===== src/rtl/intersection_phase_scheduler_pkg.sv =====
// Shared encodings for the intersection phase scheduler: lamp values, controller
// states and the per-approach lamp decode used by the sig_control logic.
package intersection_phase_scheduler_pkg;

  typedef enum logic [1:0] {
    SIG_RED    = 2'd0,
    SIG_YELLOW = 2'd1,
    SIG_GREEN  = 2'd2
  } sig_t;

  typedef enum logic [1:0] {
    ST_ALLRED = 2'd0,
    ST_GREEN  = 2'd1,
    ST_YELLOW = 2'd2
  } state_t;

  // Only the approach that owns the phase ever shows a non-RED lamp.
  function automatic sig_t approach_sig(input state_t st, input logic [1:0] owner,
                                        input logic [1:0] idx);
    sig_t s;
    s = SIG_RED;
    if (owner == idx) begin
      case (st)
        ST_GREEN:  s = SIG_GREEN;
        ST_YELLOW: s = SIG_YELLOW;
        default:   s = SIG_RED;
      endcase
    end
    return s;
  endfunction

endpackage


===== src/rtl/intersection_phase_scheduler_rr_pick4.sv =====
// Combinational round-robin picker: first asserted request after 'last',
// wrapping around and checking 'last' itself at lowest priority.
module rr_pick4 (
  input  logic [3:0] req,
  input  logic [1:0] last,
  output logic [1:0] winner,
  output logic       any
);

  logic [1:0] idx;

  always_comb begin
    winner = 2'd0;
    idx    = 2'd0;
    // Walk from lowest to highest priority so the nearest requester wins.
    for (int k = 4; k >= 1; k--) begin
      idx = last + 2'(k);
      if (req[idx]) winner = idx;
    end
  end

  assign any = |req;

endmodule


===== src/rtl/intersection_phase_scheduler.sv =====
// Four-approach traffic phase controller: ALLRED -> GREEN -> YELLOW cycling with
// min/max green timing and round-robin hand-over; all outputs come from flops.
module intersection_phase_scheduler
  import intersection_phase_scheduler_pkg::*;
#(
  parameter int MIN_GREEN = 4,
  parameter int MAX_GREEN = 10,
  parameter int Y_TIME    = 3,
  parameter int R_TIME    = 2
) (
  input  logic       clock,
  input  logic       clear,
  input  logic [3:0] req,
  output logic [7:0] sig,
  output logic [1:0] phase,
  output logic       phase_start
);

  localparam int TMAX_A = (MAX_GREEN > Y_TIME) ? MAX_GREEN : Y_TIME;
  localparam int TMAX   = (TMAX_A > R_TIME) ? TMAX_A : R_TIME;
  localparam int TW     = (TMAX > 1) ? $clog2(TMAX) : 1;

  localparam logic [TW-1:0] MIN_LAST = TW'(MIN_GREEN - 1);
  localparam logic [TW-1:0] MAX_LAST = TW'(MAX_GREEN - 1);
  localparam logic [TW-1:0] Y_LAST   = TW'(Y_TIME - 1);
  localparam logic [TW-1:0] R_LAST   = TW'(R_TIME - 1);

  state_t        state_reg, state_next;
  logic [TW-1:0] timer_reg, timer_next;
  logic [1:0]    phase_reg, phase_next;
  logic [7:0]    sig_reg, sig_next;
  logic          phase_start_reg, phase_start_next;

  logic [1:0] rr_winner;
  logic       rr_any;
  logic [3:0] contenders;
  logic       owner_req;

  rr_pick4 u_rr_pick4 (
    .req    (req),
    .last   (phase_reg),
    .winner (rr_winner),
    .any    (rr_any)
  );

  assign contenders = req & ~(4'b0001 << phase_reg);
  assign owner_req  = req[phase_reg];

  // State register; outputs are registered from the next-state decode so they
  // always describe the state the block is currently in.
  always_ff @(posedge clock) begin
    if (clear) begin
      state_reg       <= ST_ALLRED;
      timer_reg       <= '0;
      phase_reg       <= 2'd0;
      sig_reg         <= 8'h00;
      phase_start_reg <= 1'b0;
    end else begin
      state_reg       <= state_next;
      timer_reg       <= timer_next;
      phase_reg       <= phase_next;
      sig_reg         <= sig_next;
      phase_start_reg <= phase_start_next;
    end
  end

  always_comb begin
    state_next = state_reg;
    timer_next = timer_reg;
    phase_next = phase_reg;
    case (state_reg)
      ST_ALLRED: begin
        if (timer_reg == R_LAST) begin
          state_next = ST_GREEN;
          timer_next = '0;
          phase_next = rr_any ? rr_winner : 2'd0;
        end else begin
          timer_next = timer_reg + 1'b1;
        end
      end
      ST_GREEN: begin
        // Yield early only when the owner has gone quiet; at max green yield anyway.
        if ((|contenders) &&
            (((timer_reg >= MIN_LAST) && !owner_req) || (timer_reg == MAX_LAST))) begin
          state_next = ST_YELLOW;
          timer_next = '0;
        end else if (timer_reg != MAX_LAST) begin
          timer_next = timer_reg + 1'b1;
        end
      end
      ST_YELLOW: begin
        if (timer_reg == Y_LAST) begin
          state_next = ST_ALLRED;
          timer_next = '0;
        end else begin
          timer_next = timer_reg + 1'b1;
        end
      end
      default: begin
        state_next = ST_ALLRED;
        timer_next = '0;
      end
    endcase
  end

  always_comb begin : sig_control
    phase_start_next = (state_next == ST_GREEN) && (timer_next == '0);
  end

  for (genvar gi = 0; gi < 4; gi++) begin : g_lamp
    assign sig_next[2*gi +: 2] = approach_sig(state_next, phase_next, 2'(gi));
  end

  assign sig         = sig_reg;
  assign phase       = phase_reg;
  assign phase_start = phase_start_reg;

endmodule


===== config.mk =====
export PLATFORM = asap7
export DESIGN_NAME = intersection_phase_scheduler
export DESIGN_NICKNAME = d
export VERILOG_FILES = /design/src/rtl/intersection_phase_scheduler_pkg.sv /design/src/rtl/intersection_phase_scheduler_rr_pick4.sv /design/src/rtl/intersection_phase_scheduler.sv
export SDC_FILE = /design/constraint.sdc
export NUM_CORES = 1
export LEC_CHECK = 0
export BUFFER_PORTS_ARGS = -buffer_cell BUFx2_ASAP7_75t_R
export CAP_MARGIN = 0
export CORE_ASPECT_RATIO = 0.8
export CORE_UTILIZATION = 51
export CORNER = BC
export CTS_CLUSTER_DIAMETER = 40
export CTS_CLUSTER_SIZE = 16
export DETAILED_ROUTE_END_ITERATION = 6
export PLACE_DENSITY = 0.77
export SYNTH_ARGS = -nofsm -noshare
export SYNTH_HDL_FRONTEND = slang
export SYNTH_HIERARCHICAL = 1
export SYNTH_MINIMUM_KEEP_SIZE = 0
export SYNTH_SLANG_ARGS = --single-unit

===== constraint.sdc =====
# times in ps, capacitances in fF
create_clock -name clock -period 240 [get_ports clock]
set_input_delay 36 -clock clock [delete_from_list [all_inputs] [get_ports clock]]
set_output_delay 36 -clock clock [all_outputs]
set_load 2 [all_outputs]

===== asap7_excerpts/config.mk =====
# Excerpt of asap7/config.mk
# The design's config.mk overrides what is set with ?=.
export DONT_USE_CELLS          = *x1p*_ASAP7* *xp*_ASAP7*
export DONT_USE_CELLS          += SDF* ICG*
export PLACE_DENSITY ?= 0.60
export MIN_ROUTING_LAYER       ?= M2
export MIN_CLK_ROUTING_LAYER   ?= M4
export MAX_ROUTING_LAYER       ?= M7

===== asap7_excerpts/tech.lef =====
# Excerpt of asap7/lef/asap7_tech_1x_201209.lef
LAYER M2
  TYPE ROUTING ;
  DIRECTION HORIZONTAL ;
  WIDTH 0.018 ;
  PITCH 0.045 0.036 ;
END M2
LAYER M3
  TYPE ROUTING ;
  DIRECTION VERTICAL ;
  PITCH 0.036 ;
  WIDTH 0.018 ;
END M3
LAYER M4
  TYPE ROUTING ;
  DIRECTION HORIZONTAL ;
  PITCH 0.048 ;
  WIDTH 0.024 ;
END M4
LAYER M5
  TYPE ROUTING ;
  DIRECTION VERTICAL ;
  PITCH 0.048 ;
  WIDTH 0.024 ;
END M5
LAYER M6
  TYPE ROUTING ;
  DIRECTION HORIZONTAL ;
  PITCH 0.064 ;
  WIDTH 0.032 ;
END M6
LAYER M7
  TYPE ROUTING ;
  DIRECTION VERTICAL ;
  PITCH 0.064 ;
  WIDTH 0.032 ;
  TYPE ROUTING ;
  DIRECTION VERTICAL ;
END M7
# Excerpt of asap7/lef/asap7sc7p5t_28_R_1x_220121a.lef
SITE asap7sc7p5t
  CLASS CORE ;
  SIZE 0.054 BY 0.270 ;
END asap7sc7p5t

===== asap7_excerpts/setRC.tcl =====
# Excerpt of asap7/setRC.tcl
# kohm/um and fF/um, for estimates until the routed wires are extracted.
set_layer_rc -layer M2 -resistance 4.62311E-02 -capacitance 1.84542E-01
set_layer_rc -layer M3 -resistance 3.63251E-02 -capacitance 1.53955E-01
set_layer_rc -layer M4 -resistance 2.03083E-02 -capacitance 1.89434E-01
set_layer_rc -layer M5 -resistance 1.93005E-02 -capacitance 1.71593E-01
set_layer_rc -layer M6 -resistance 1.18619E-02 -capacitance 1.76146E-01
set_layer_rc -layer M7 -resistance 1.25311E-02 -capacitance 1.47030E-01
set_wire_rc -signal -resistance 3.23151E-02 -capacitance 1.73323E-01
set_wire_rc -clock -resistance 5.13971E-02 -capacitance 1.44549E-01

===== asap7_excerpts/cells.lib =====
/* Parts of the Liberty data used for synthesis and timing (excerpt, values as in the source).
   Cells: for some kinds of gate, the type with the most instances after synthesis of run 1. It also
   covers part of the worst setup path after synthesis of run 1. Some of that path's arcs have their
   delay table, with only the index points near the path's slews and loads. Where several tables fit
   an arc's edges, the slowest sets its delay; tables that set no delay on this path are left out.
   The other tables are samples, cut to their first index points. Units and nominal conditions, the
   same in each file, are given once. Other cells, attributes and tables are omitted. */
/* asap7/lib/NLDM/asap7sc7p5t_AO_RVT_FF_nldm_211120.lib.gz */
library (asap7sc7p5t_AO_RVT_FF_nldm_211120) {
  delay_model : table_lookup;
  capacitive_load_unit (1,ff);
  leakage_power_unit : "1pW";
  time_unit : "1ps";
  voltage_unit : "1V";
  input_threshold_pct_fall : 50;
  input_threshold_pct_rise : 50;
  nom_temperature : 0;
  nom_voltage : 0.77;
  output_threshold_pct_fall : 50;
  output_threshold_pct_rise : 50;
  slew_lower_threshold_pct_fall : 10;
  slew_lower_threshold_pct_rise : 10;
  slew_upper_threshold_pct_fall : 90;
  slew_upper_threshold_pct_rise : 90;
  operating_conditions (PVT_0P77V_0C) {
    process : 1;
    temperature : 0;
    voltage : 0.77;
  }
  lu_table_template (delay_template_7x7_x1) {
    variable_1 : input_net_transition;
    variable_2 : total_output_net_capacitance;
  }
  cell (AO21x1_ASAP7_75t_R) {
    area : 0.08748;
    pin (Y) {
      direction : output;
      function : "(A1 * A2) + (B)";
      timing () {
        related_pin : "B";
        timing_sense : positive_unate;
        timing_type : combinational;
        when : "(!A1 * A2)";
        cell_fall (delay_template_7x7_x1) {
          index_1 ("5, 10, 20");
          index_2 ("2.88, 5.76");
          values ( \
            "20.9613, 27.8794", \
            "22.0666, 28.9953", \
            "24.1997, 31.1317" \
          );
        }
      }
    }
    pin (A1) {
      direction : input;
      capacitance : 0.620008;
      rise_capacitance : 0.620008;
      fall_capacitance : 0.611597;
    }
    pin (A2) {
      direction : input;
      capacitance : 0.634173;
      rise_capacitance : 0.634173;
      fall_capacitance : 0.634001;
    }
    pin (B) {
      direction : input;
      capacitance : 0.634463;
      rise_capacitance : 0.626818;
      fall_capacitance : 0.634463;
    }
  }
}
/* asap7/lib/NLDM/asap7sc7p5t_INVBUF_RVT_FF_nldm_220122.lib.gz */
library (asap7sc7p5t_INVBUF_RVT_FF_nldm_211120) {
  lu_table_template (delay_template_7x7_x1) {
    variable_1 : input_net_transition;
    variable_2 : total_output_net_capacitance;
  }
  cell (INVx1_ASAP7_75t_R) {
    area : 0.04374;
    leakage_power () {
      value : 32.6162;
    }
    pin (Y) {
      direction : output;
      function : "!A";
      timing () {
        related_pin : "A";
        timing_sense : negative_unate;
        timing_type : combinational;
        cell_fall (delay_template_7x7_x1) {
          index_1 ("20, 40, 80, 160");
          index_2 ("0.72, 1.44, 2.88, 5.76");
          values ( \
            "7.4414, 10.1602, 14.3589, 21.2492", \
            "9.35102, 13.0167, 18.6943, 27.2499", \
            "11.6061, 16.525, 24.021, 35.6269", \
            "14.0438, 20.6049, 30.6629, 45.8437" \
          );
        }
      }
    }
    pin (A) {
      direction : input;
      capacitance : 0.683716;
      rise_capacitance : 0.683678;
      fall_capacitance : 0.683716;
    }
  }
}
/* asap7/lib/NLDM/asap7sc7p5t_OA_RVT_FF_nldm_211120.lib.gz */
library (asap7sc7p5t_OA_RVT_FF_nldm_211120) {
  lu_table_template (delay_template_7x7_x1) {
    variable_1 : input_net_transition;
    variable_2 : total_output_net_capacitance;
  }
  cell (OA211x2_ASAP7_75t_R) {
    area : 0.11664;
    pin (Y) {
      direction : output;
      function : "(A1 * B * C) + (A2 * B * C)";
      timing () {
        related_pin : "C";
        timing_sense : positive_unate;
        timing_type : combinational;
        when : "(A1 * A2 * B)";
        cell_fall (delay_template_7x7_x1) {
          index_1 ("5, 10, 20");
          index_2 ("1.44, 2.88, 5.76");
          values ( \
            "27.1437, 30.0481, 34.6625", \
            "28.6706, 31.5883, 36.2155", \
            "31.9513, 34.8739, 39.486" \
          );
        }
      }
    }
    pin (A1) {
      direction : input;
      capacitance : 0.541166;
      rise_capacitance : 0.536639;
      fall_capacitance : 0.541166;
    }
    pin (A2) {
      direction : input;
      capacitance : 0.570419;
      rise_capacitance : 0.570067;
      fall_capacitance : 0.570419;
    }
    pin (B) {
      direction : input;
      capacitance : 0.437017;
      rise_capacitance : 0.437017;
      fall_capacitance : 0.430291;
    }
    pin (C) {
      direction : input;
      capacitance : 0.447261;
      rise_capacitance : 0.447261;
      fall_capacitance : 0.439142;
    }
  }
}
/* asap7/lib/NLDM/asap7sc7p5t_SIMPLE_RVT_FF_nldm_211120.lib.gz */
library (asap7sc7p5t_SIMPLE_RVT_FF_nldm_250407) {
  lu_table_template (delay_template_7x7) {
    variable_1 : input_net_transition;
    variable_2 : total_output_net_capacitance;
  }
  power_lut_template (power_template_7x7) {
    variable_1 : input_transition_time;
    variable_2 : total_output_net_capacitance;
  }
  cell (AND2x2_ASAP7_75t_R) {
    area : 0.08748;
    cell_leakage_power : 91.3895;
    leakage_power () {
      value : 91.3895;
    }
    pin (Y) {
      direction : output;
      function : "(A * B)";
      internal_power () {
        related_pin : "B";
        rise_power (power_template_7x7) {
          index_1 ("5, 10");
          index_2 ("1.44, 2.88, 5.76");
          values ( \
            "0.577474, 0.596758, 0.615319", \
            "0.568742, 0.585598, 0.606037" \
          );
        }
      }
    }
    pin (A) {
      direction : input;
      capacitance : 0.565527;
      rise_capacitance : 0.565527;
      fall_capacitance : 0.554236;
    }
    pin (B) {
      direction : input;
      capacitance : 0.577011;
      rise_capacitance : 0.576139;
      fall_capacitance : 0.577011;
    }
  }
  cell (AND4x1_ASAP7_75t_R) {
    area : 0.10206;
    pin (Y) {
      direction : output;
      function : "(A * B * C * D)";
      timing () {
        related_pin : "D";
        timing_sense : positive_unate;
        timing_type : combinational;
        cell_fall (delay_template_7x7) {
          index_1 ("5, 10, 20");
          index_2 ("0.72, 1.44");
          values ( \
            "11.9384, 13.9406", \
            "13.6485, 15.6408", \
            "16.7006, 18.7098" \
          );
        }
      }
    }
    pin (A) {
      direction : input;
      capacitance : 0.65759;
      rise_capacitance : 0.656388;
      fall_capacitance : 0.65759;
    }
    pin (B) {
      direction : input;
      capacitance : 0.613859;
      rise_capacitance : 0.613859;
      fall_capacitance : 0.603316;
    }
    pin (C) {
      direction : input;
      capacitance : 0.612111;
      rise_capacitance : 0.612111;
      fall_capacitance : 0.600632;
    }
    pin (D) {
      direction : input;
      capacitance : 0.630056;
      rise_capacitance : 0.630056;
      fall_capacitance : 0.617848;
    }
  }
  cell (NOR2x1_ASAP7_75t_R) {
    area : 0.08748;
    pin (Y) {
      direction : output;
      function : "(!A * !B)";
      timing () {
        related_pin : "B";
        timing_sense : negative_unate;
        timing_type : combinational;
        cell_rise (delay_template_7x7) {
          index_1 ("20, 40, 80");
          index_2 ("0.72, 1.44");
          values ( \
            "9.11875, 11.9025", \
            "11.4874, 15.1058", \
            "14.5919, 19.3293" \
          );
        }
      }
    }
    pin (A) {
      direction : input;
      capacitance : 1.08944;
      rise_capacitance : 1.05275;
      fall_capacitance : 1.08944;
    }
    pin (B) {
      direction : input;
      capacitance : 1.10419;
      rise_capacitance : 1.10419;
      fall_capacitance : 1.10223;
    }
  }
  cell (OR3x1_ASAP7_75t_R) {
    area : 0.08748;
    pin (Y) {
      direction : output;
      function : "(A) + (B) + (C)";
      timing () {
        related_pin : "C";
        timing_sense : positive_unate;
        timing_type : combinational;
        cell_fall (delay_template_7x7) {
          index_1 ("10, 20");
          index_2 ("0.72, 1.44");
          values ( \
            "20.6325, 23.1986", \
            "22.3352, 24.8895" \
          );
        }
      }
    }
    pin (A) {
      direction : input;
      capacitance : 0.653695;
      rise_capacitance : 0.653695;
      fall_capacitance : 0.652467;
    }
    pin (B) {
      direction : input;
      capacitance : 0.613187;
      rise_capacitance : 0.60146;
      fall_capacitance : 0.613187;
    }
    pin (C) {
      direction : input;
      capacitance : 0.646268;
      rise_capacitance : 0.633163;
      fall_capacitance : 0.646268;
    }
  }
}
/* asap7/lib/NLDM/asap7sc7p5t_SEQ_RVT_FF_nldm_220123.lib */
library (asap7sc7p5t_SEQ_RVT_FF_nldm_220123) {
  power_lut_template (passive_power_template_7x1) {
    variable_1 : input_transition_time;
  }
  cell (DFFHQNx1_ASAP7_75t_R) {
    area : 0.2916;
    leakage_power () {
      value : 150.698;
    }
    pin (QN) {
      direction : output;
      function : "IQN";
    }
    pin (CLK) {
      direction : input;
      capacitance : 0.52201;
      rise_capacitance : 0.517449;
      fall_capacitance : 0.52201;
      internal_power () {
        when : "(!D * !QN)";
        fall_power (passive_power_template_7x1) {
          index_1 ("5, 10");
          values ( \
            "0.729938, 0.724046" \
          );
        }
      }
    }
    pin (D) {
      direction : input;
      capacitance : 0.62135;
      rise_capacitance : 0.62135;
      fall_capacitance : 0.619256;
    }
    ff (IQN,IQNN) {
      clocked_on : "CLK";
      next_state : "!D";
    }
  }
}

Cells and area after synthesis of run 1, for the excerpt's cell types
{"lib_cell": "INVx1", "count": 23, "area_um2": 1.006}
{"lib_cell": "DFFHQNx1", "count": 17, "area_um2": 4.957}
{"lib_cell": "AND2x2", "count": 14, "area_um2": 1.225}
{"lib_cell": "AO21x1", "count": 11, "area_um2": 0.962}
{"lib_cell": "OA211x2", "count": 6, "area_um2": 0.700}
{"lib_cell": "NOR2x1", "count": 5, "area_um2": 0.437}
{"lib_cell": "OR3x1", "count": 5, "area_um2": 0.437}
{"lib_cell": "AND4x1", "count": 3, "area_um2": 0.306}
{"lib_cell": "types not in the excerpt (22)", "count": 44, "area_um2": 4.870}
{"lib_cell": "all cells", "count": 128, "area_um2": 14.901}

Cell delays on the worst setup path before layout of run 1
OpenSTA, ideal clock, no wires.
{"block": "synth_path_start", "kind": "reg-to-reg", "launch_clock_arrival_ps": 0.0}
{"lib_cell": "DFFHQNx1", "pins": "CLK->QN", "edge_in_out": "rise->fall", "in_slew_ps": 0.0, "fanout": 5, "output_load_fF": 2.95, "cell_delay_ps": 40.3}
{"lib_cell": "INVx1", "pins": "A->Y", "edge_in_out": "fall->rise", "in_slew_ps": 25.1, "fanout": 8, "output_load_fF": 6.21, "cell_delay_ps": 26.6}
{"lib_cell": "INVx1", "pins": "A->Y", "edge_in_out": "rise->fall", "in_slew_ps": 40.7, "fanout": 3, "output_load_fF": 1.79, "cell_delay_ps": 14.5}
{"lib_cell": "OR3x1", "pins": "C->Y", "edge_in_out": "fall->fall", "in_slew_ps": 17.9, "fanout": 1, "output_load_fF": 0.44, "cell_delay_ps": 21.0}
{"lib_cell": "OA211x2", "pins": "C->Y", "edge_in_out": "fall->fall", "in_slew_ps": 7.2, "fanout": 1, "output_load_fF": 1.24, "cell_delay_ps": 27.4}
{"lib_cell": "AOI21x1", "pins": "B->Y", "edge_in_out": "fall->rise", "in_slew_ps": 10.8, "fanout": 1, "output_load_fF": 1.08, "cell_delay_ps": 10.2}
{"lib_cell": "NAND2x1", "pins": "B->Y", "edge_in_out": "rise->fall", "in_slew_ps": 13.0, "fanout": 1, "output_load_fF": 0.62, "cell_delay_ps": 6.3}
{"lib_cell": "AND4x1", "pins": "D->Y", "edge_in_out": "fall->fall", "in_slew_ps": 7.6, "fanout": 1, "output_load_fF": 0.63, "cell_delay_ps": 12.6}
{"lib_cell": "AO21x1", "pins": "B->Y", "edge_in_out": "fall->fall", "in_slew_ps": 6.5, "fanout": 4, "output_load_fF": 4.17, "cell_delay_ps": 24.4}
{"lib_cell": "NOR2x1", "pins": "B->Y", "edge_in_out": "fall->rise", "in_slew_ps": 23.6, "fanout": 2, "output_load_fF": 1.20, "cell_delay_ps": 11.5}
{"lib_cell": "AND2x2", "pins": "B->Y", "edge_in_out": "rise->rise", "in_slew_ps": 14.8, "fanout": 2, "output_load_fF": 1.15, "cell_delay_ps": 16.8}
{"lib_cell": "AND2x2", "pins": "B->Y", "edge_in_out": "rise->rise", "in_slew_ps": 8.1, "fanout": 1, "output_load_fF": 0.62, "cell_delay_ps": 14.0}
{"block": "synth_capture", "arrival_time_ps": 225.6, "t_required_ps": 225.0, "setup_slack_ps": -0.6}

==> impl_results.md, run 1 <==
- Status: finished clean
- Post-route clock period utilization: 94.7%
- Register area share after synthesis: between 30% and 40%
- GR Util All Layers: between 6 and 7%
- Critical path data required time: 268 ps
- DR pass1 iterations: 4
- R2R cell count: 11
- R2R Setup Slk: roughly 13 ps
- Total grt overflow: 0
- Sequential power share: 32.5%
- Largest register FFs: 8
- Area growth from synthesis to layout: 16.8%
- Worst-margin pin slew: roughly 49 ps
- Hold Fails Final Rpt: 0
- Synth warn: 33
- Layout fillers: 157
- DR DRC count: 0
- Nets: 154
- Worst-path maximum fanout: 8
- Hold-fix buffers, CTS: 0
- Root buffer selected by CTS: BUFx2
- Cell Area, Synth: 14.9 um2
- Max-Cap Viols: 0
- Ant diodes: 0
- # Post-CTS Setup Buffers: 0
- NetSw: 0.000196 W
- Ports: 17
- Slew Limit Fails: 0
- Share of the synthesized area in the top cell type: 33.3%
- Syn Nets: 134
- HP Class: in2reg
- M4 Use GR: approximately 2.7%
- Clock Latency Late Sink: 33 ps
- Post-route minimum period: 227 ps
- Final setup violation count: 0
- TNS Setup: 0 ps
- Hold depth: 2
- Cell Rows: 17
- Max Freq: around 4.4 GHz
- Crit Path Class: reg2reg
- Max IR drop VDD: between 5 and 6 mV
- PD cells: just under 30000 nW/um2
- Min-Delay Startpoint: clear
- Longest Clk Path Bufs: 2
- Global routing usage on M2: 12.8%
- FF-to-FF End: sig[5]
- Starting density of the core: between 50% and 60%
- DIE AREA: 55.0 um2
- Reg2reg start: phase[1]
- Die W: roughly 8.0 um
- CP startpoint kind: register
- Die height: between 6 and 7 um
- Core ar.: between 20 and 30 um2
- Clock Sinks: 17
- Switching Share: between 30% and 40%
- Internal: 0.000316 W
- Drt via density: 6.35
- Number of DRC markers in iteration 0: 22
- Leak Pwr: around 11 nW
- Post-synth cell types: 30
- FF+latch count, synth: 17
- Vias in the first global route: 1053
- Worst path arrival time: 256 ps
- Clock power frac: 15.6%
- Hold endpoint: timer_reg[1]
- Ratio of cells with drive above 1 in the final layout: 39.5%
- PostCTS Resize Cnt: 0
- Post-DRT Antenna Nets: 0
- Gate power share: between 50% and 60%
- Total power: about 0.00051 W
- First-pass GRT wire length: 433 um
- Syn Area/Cell: 0.116 um2
- Skew final: around 2.7 ps
- Main area contributors after synthesis: DFFHQNx1, AND2x2, INVx1
- GPL Wtd Cong: 0.504
- Ys async rst share: 0%
- I/O Buffers: 16
- Detail Placement HPWL: 202 um
- H-tree depth: 1
- Total CTS buffers: 3
- CTS tree: done
- Vias: 1150
- Total length of routed wires: 249 um
- Synth Flop Type: DFFHQNx1
- Clk slew on worst S/H paths: 22 ps
- Gate Count Post-Synth: roughly 130
- Largest net degree at the start of global routing: 11
- Routed len/inst: 1.38 um
- GRT busiest layer: M2
- Max-slew headroom: a little over four fifths
- M3 GRT Util: about an eighth
- Unrepaired setup endpoints after global routing: no
- Element type at the critical path end: register
- Yosys top cell by area: DFFHQNx1
per-stage QoR:
step | cells | utilization, % | setup WS (ps) | hold WS [ps] | cell area [um2]
after floorplan | 128 | - | 8.59 | 52.6 | 14.9
after global placement | 177 | 61.6 | 12.6 | 55.1 | 17.0
after detailed placement | 177 | 61.6 | 8.98 | 56.2 | 17.0
after CTS | 181 | 63.3 | 13.7 | 18.7 | 17.4
after global routing | 181 | 63.3 | 3.27 | 19.3 | 17.4
final | 181 | 63.3 | 12.8 | 19.7 | 17.4
layer usage:
layer,part of all wire [%],wire (um)
M2,37,92
M3,48,119
M4,8.8,22
M5,5.6,14
M6,0,0
M7,0,0
final cells by class:
cell class	count	area, um2	share of cell area (%)
multi-input combinational	82	8.47	48.7
sequential	17	4.96	28.5
timing repair buffer	18	1.34	7.71
inverter	26	1.20	6.87
tap	34	0.991	5.70
clock buffer	4	0.452	2.60
power by group through the flow:
stage	Clock (W)	Sequential, W	Combinational [W]
3_5_place_dp	0	0.000171	0.000264
6_report	0.0000796	0.000166	0.000266
5_1_grt	0.0000828	0.000168	0.000277
4_1_cts	0.0000798	0.000166	0.000265
2_1_floorplan	0	0.000164	0.000237
3_3_place_gp	0	0.000171	0.000261
cells in the final DEF (no fill, tap or decap), types with 2 or more instances in the layout:
master	n
AOI21x1	3
INVx1	22
AND4x1	3
OR3x1	5
OA211x2	6
BUFx2	19
NOR2x1	5
NAND2x1	8
DFFHQNx1	17
INVx2	4
OA21x2	5
AO21x1	11
AND2x2	14
BUFx3	2
OR2x2	2
OR4x1	2
AND3x1	4
NOR3x1	2
cell families (layout without fill, tap and decap cells):
family                 after synthesis  count (layout)  synth area share (%)
AO/OA/AOI/OAI                       32              32                  24.1
XOR/XNOR                             2               2                  2.25
buffers and inverters               29              48                  9.88
flip-flops                          17              17                  33.3
AND/OR/NAND/NOR                     48              48                  30.5
synth_stat cells (3+ instances only):
master	instances
AOI21x1	3
AND3x1	4
OA21x2	5
NAND2x1	8
OR3x1	5
AO21x1	11
DFFHQNx1	17
NOR2x1	5
INVx2	3
OA211x2	6
AND2x2	14
INVx1	23
AND4x1	3
worst max-delay path by stage:
stage          startpoint      to  slack [ps]  cells past startpoint
3_3_place_gp     phase[1]  sig[4]          13                     11
2_1_floorplan    phase[1]  sig[5]           9                     11
3_5_place_dp       req[3]  sig[4]           9                     11
5_1_grt          phase[1]  sig[4]           3                     11
4_1_cts          phase[1]  sig[4]          14                     11
6_report         phase[1]  sig[5]          13                     11
critical path, stage by stage (launching register included):
cell and delay (ps):
DFFHQNx1 43, INVx2 15, INVx1 13, OR3x1 21, OA211x2 28, AOI21x1 10, NAND2x1 7, AND4x1 13
AO21x1 25, NOR2x1 13, AND2x2 18, AND2x2 14
(Power assumes the default switching activity.)
==> inputs of run 2 (changes only) <==
- CORE_ASPECT_RATIO: 0.8 -> not set
- CTS_CLUSTER_DIAMETER: 40 -> 50
==> run 2 against run 1 <==
Routed wire length fell by 0.40%; hold slack got worse by 1.4 ps; setup slack improved by 10 ps; combinational power hardly changed; total power increased by 0.28%; register-to-register slack improved by 10 ps; core utilization grew 1.3 points; critical path type unchanged; cell count is 3.3% higher; critical path depth down 4.
==> impl_results.md, run 2 (synthesis results as in run 1) <==
- Status: finished clean
- M3 routed WL: 124 um
- Final core occ: 64.5%
- Max IR drop VDD: ~15 mV
- I/O Buffers: 16
- Cell Rows: 19
- First-pass GRT wire length: 421 um
- M4 wire len: around 18 um
- Die height: 7.41 um
- Clk slew on worst S/H paths: 23 ps
- Final setup violation count: 0
- Worst path arrival time: 240 ps
- H-tree depth: 1
- Die W: 7.41 um
- Largest net degree at the start of global routing: 11
- Unrepaired setup endpoints after global routing: no
- Routed len/inst: approximately 1.3 um
- Wl on M2: 90 um
- Core ar.: 27.4 um2
- Max-Cap Viols: 0
- Crit Path Class: reg2reg
- Vias in the first global route: 1101
- Max-slew headroom: 84.5%
- PostCTS Resize Cnt: 0
- Ant diodes: 0
- DR pass1 iterations: 2
- Nets: 156
- Sequential Area: around 5.0 um2
- Post-DRT Antenna Nets: 0
- Total grt overflow: 0
- Element type at the critical path end: register
- Total CTS buffers: 3
- Worst-margin pin slew: 49.7 ps
- Clock Latency Late Sink: ~34 ps
- # Post-CTS Setup Buffers: 0
- PD cells: 29000 nW/um2
- GR Util All Layers: 5.99%
- Post-route clock period utilization: 90.4%
- DIE AREA: 54.8 um2
- Ports: 17
- Slew Limit Fails: 0
- Root buffer selected by CTS: BUFx2
- Commonest cells after routing, fill and taps aside: INVx1, BUFx2, DFFHQNx1
- Post-route minimum period: 217 ps
- Critical path data required time: about 260 ps
- Drt via density: 5.99
- TNS Setup: 0 ps
- Longest Clk Path Bufs: 2
- Worst-path maximum fanout: 7
- Detail Placement HPWL: 204 um
- R2R Setup Slk: 23 ps
- Max Freq: 4.61 GHz
- DR DRC count: 0
- Total length of routed wires: 248 um
- Clock Sinks: 17
- Skew final: 3.63 ps
- Largest register FFs: 8
- Starting density of the core: between 50% and 60%
- CTS tree: done
- Hold-fix buffers, CTS: 0
- CP startpoint kind: register
- Area growth from synthesis to layout: 18.8%
- GPL Wtd Cong: 0.497
- Commonest non-fill, non-tap cell in the layout: INVx1
- HP Class: in2reg
- Leak Pwr: 10.8 nW
- Layout fillers: ~160
- Hold Fails Final Rpt: 0
- Multi-input logic area: 8.47 um2
- Number of DRC markers in iteration 0: 10
- Ratio of cells with drive above 1 in the final layout: between 40% and 50%
- Vias: 1120
[run 2: power by group]
part           internal (W)  switching [W]
Sequential         0.000144      0.0000228
Combinational      0.000130       0.000137
Clock             0.0000449      0.0000340
[run 2: metrics by stage]
| stage | instance area (um2) | total power (W) | instances | hold WS (ps) | setup slack, ps |
|---|---|---|---|---|---|
| after CTS | 17.7 | 0.000514 | 187 | 17.4 | 22.8 |
| final | 17.7 | 0.000513 | 187 | 18.3 | 23.1 |
| after floorplan | 14.9 | 0.000400 | 128 | 52.6 | 8.59 |
| after global routing | 17.7 | 0.000530 | 187 | 16.6 | 17.1 |
| after global placement | 17.2 | 0.000435 | 183 | 54.8 | 17.9 |
| after detailed placement | 17.2 | 0.000438 | 183 | 55.1 | 16.1 |
[run 2: final cells by class]
cell class | count | area share (%)
multi-input combinational | 82 | 47.9
sequential | 17 | 28.0
timing repair buffer | 20 | 8.57
inverter | 26 | 6.75
tap | 38 | 6.26
clock buffer | 4 | 2.55
[run 2: worst paths after layout]
| kind | startpoint | endpoint | cells after the start |
|---|---|---|---|
| setup / recovery | phase[0] | phase_start | 7 |
| hold reg to reg | state_reg[0] | timer_reg[0] | 3 |
| setup reg to reg | phase[0] | phase_start | 7 |
| hold / removal | clear | timer_reg[1] | 2 |
[run 2: worst max-delay path: stages (launching register included)]
cell and delay, ps:
DFFHQNx1 43, BUFx3 21, OR5x1 33, OA31x2 20, OA21x2 16, OA22x2 22
NAND2x1 18, AND5x1 32
[run 2: routing by layer]
layer  part of all wire, %  GRT usage (%)  up-vias
M6                       0              0        0
M4                     7.3           2.63       16
M5                     6.0           1.96        0
M3                      50           12.6       60
M7                       0              0        -
M1                       -              -      473
M2                      36           12.0      571
==> inputs of run 3 (changes only) <==
- REMOVE_ABC_BUFFERS: not set -> 1
==> run 3 against run 2 <==
Hold slack got worse by 0.61 ps; non-clock buffer count did not move; register-to-register slack about the same; cell area is 0.99% lower; clock-buffer cell count is the same.
==> impl_results.md, run 3 (synthesis results as in run 1) <==
- I/O Buffers: 16
- Skew final: slightly below 2 ps
- Commonest cells after routing, fill and taps aside: INVx1, BUFx2, DFFHQNx1
- Slew Limit Fails: 0
- Routed len/inst: 1.26 um
- Post-DRT Antenna Nets: 0
- Layout fillers: 154
- Largest net degree at the start of global routing: 10
- Crit Path Class: reg2reg
- Cell Rows: 19
- Starting density of the core: 54.3%
- Clock power frac: a little over a tenth
- PostCTS Resize Cnt: 0
- Ports: 17
- H-tree depth: 1
- Worst-margin pin slew: about 50 ps
- Root buffer selected by CTS: BUFx2
- Longest Clk Path Bufs: 2
- Clock Latency Late Sink: 32 ps
- Min-Delay Startpoint: clear
- DR pass1 iterations: 3
- Gate power share: roughly 55%
- Element type at the critical path end: register
- Hold Slack: 17.7 ps
- Status: finished clean
- HP Class: in2reg
- GR Util All Layers: 6.00%
- Post-route cell area: 17.5 um2
- Switching Share: approximately two fifths
- Ratio of cells with drive above 1 in the final layout: between 30% and 40%
- Leak Pwr: approximately 11 nW
- Max Freq: 4.59 GHz
- NetSw: ~0.00019 W
- CTS tree: done
- CP startpoint kind: register
- Post-Place Setup Slack: 16.0 ps
- Die height: 7.41 um
- Worst path arrival time: 245 ps
- Number of DRC markers in iteration 0: 26
- Critical path data required time: 267 ps
- Sequential power share: 33.8%
- Max-Cap Viols: 0
- Die W: roughly 7.4 um
- Total grt overflow: 0
- Drt via density: 5.91
- Final std cells w/o fill: 187
- Max-slew headroom: between 80% and 90%
- Clock Sinks: 17
- Total CTS buffers: 3
- PD cells: 28100 nW/um2
- Total power: 0.000492 W
- Hold-fix buffers, CTS: 0
- Placed standard-cell area: 17.2 um2
- DR DRC count: 0
- Nets: roughly 160
- Largest register FFs: 8
- Commonest non-fill, non-tap cell in the layout: INVx1
- Final setup violation count: 0
- First-pass GRT wire length: 415 um
- Sequential Area: 4.96 um2
- DIE AREA: 54.8 um2
- Multi-input logic area: roughly 8.5 um2
- Post-route minimum period: between 200 and 250 ps
- Max IR drop VDD: 11.5 mV
- Detail Placement HPWL: 191 um
- CP startpoint: phase[1]
- Area growth from synthesis to layout: 17.6%
- Unrepaired setup endpoints after global routing: no
- # Post-CTS Setup Buffers: 0
- Vias in the first global route: 1070
- Post-route clock period utilization: about 90%
- Hold Fails Final Rpt: 0
- Reg2reg start: phase[1]
- Clk slew on worst S/H paths: approximately 20 ps
- Setup ws final: 22.3 ps
- GPL Wtd Cong: 0.487
- Core ar.: 27.4 um2
- Worst-path maximum fanout: 7
- Vias: 1105
- Ant diodes: 0
- Internal: about 0.00030 W
- Total length of routed wires: 235 um
- Placed instance count: 183
run 3: changes by cell type in the layout (fill, tap and decap cells not counted):
cell    before  now
BUFx12       1    0
BUFx2       19   20
INVx1       22   23
INVx2        4    3
run 3: cell type report:
cell class              count  share of cell area, %
inverters                  26                   6.74
well taps                  38                   6.32
flip-flops and latches     17                   28.3
multi-input cells          82                   48.3
clock buffers               4                   1.66
repair buffers             20                   8.65
run 3: final timing paths:
kind              slack, ps  cells after the start           end
setup / recovery         22                     10        sig[0]
hold reg to reg          62                      3  timer_reg[0]
setup reg to reg         22                     10        sig[0]
hold / removal           18                      2  timer_reg[1]
run 3: stage by stage:
stage / TNS (ps) / utilization [%]
after global placement: 0 / 62.8
after CTS: 0 / 63.9
final: 0 / 63.9
after global routing: 0 / 63.9
after floorplan: -1.29 / -
after detailed placement: 0 / 62.8
run 3: worst max-delay path, stage by stage (launching register included):
cell and delay, ps:
DFFHQNx1 42, INVx1 10, BUFx3 18, AND2x2 15, AO21x1 15, AO32x1 21, AO21x1 18, AOI21x1 8
AO21x1 25, AND3x1 24, AND2x2 16
run 3: power groups by stage:
stage / Clock, W / Sequential, W / Combinational, W
2_1_floorplan: 0 / 0.000173 / 0.000216
3_3_place_gp: 0 / 0.000171 / 0.000270
3_5_place_dp: 0 / 0.000171 / 0.000270
4_1_cts: 0.0000553 / 0.000167 / 0.000272
5_1_grt: 0.0000584 / 0.000168 / 0.000284
6_report: 0.0000542 / 0.000167 / 0.000272
run 3: per-layer routing:
metal / wire length [um] / track usage (%)
M7: 0 / 0
M6: 0 / 0
M5: 15 / 2.04
M4: 16 / 2.55
M3: 116 / 12.2
M2: 87 / 12.5
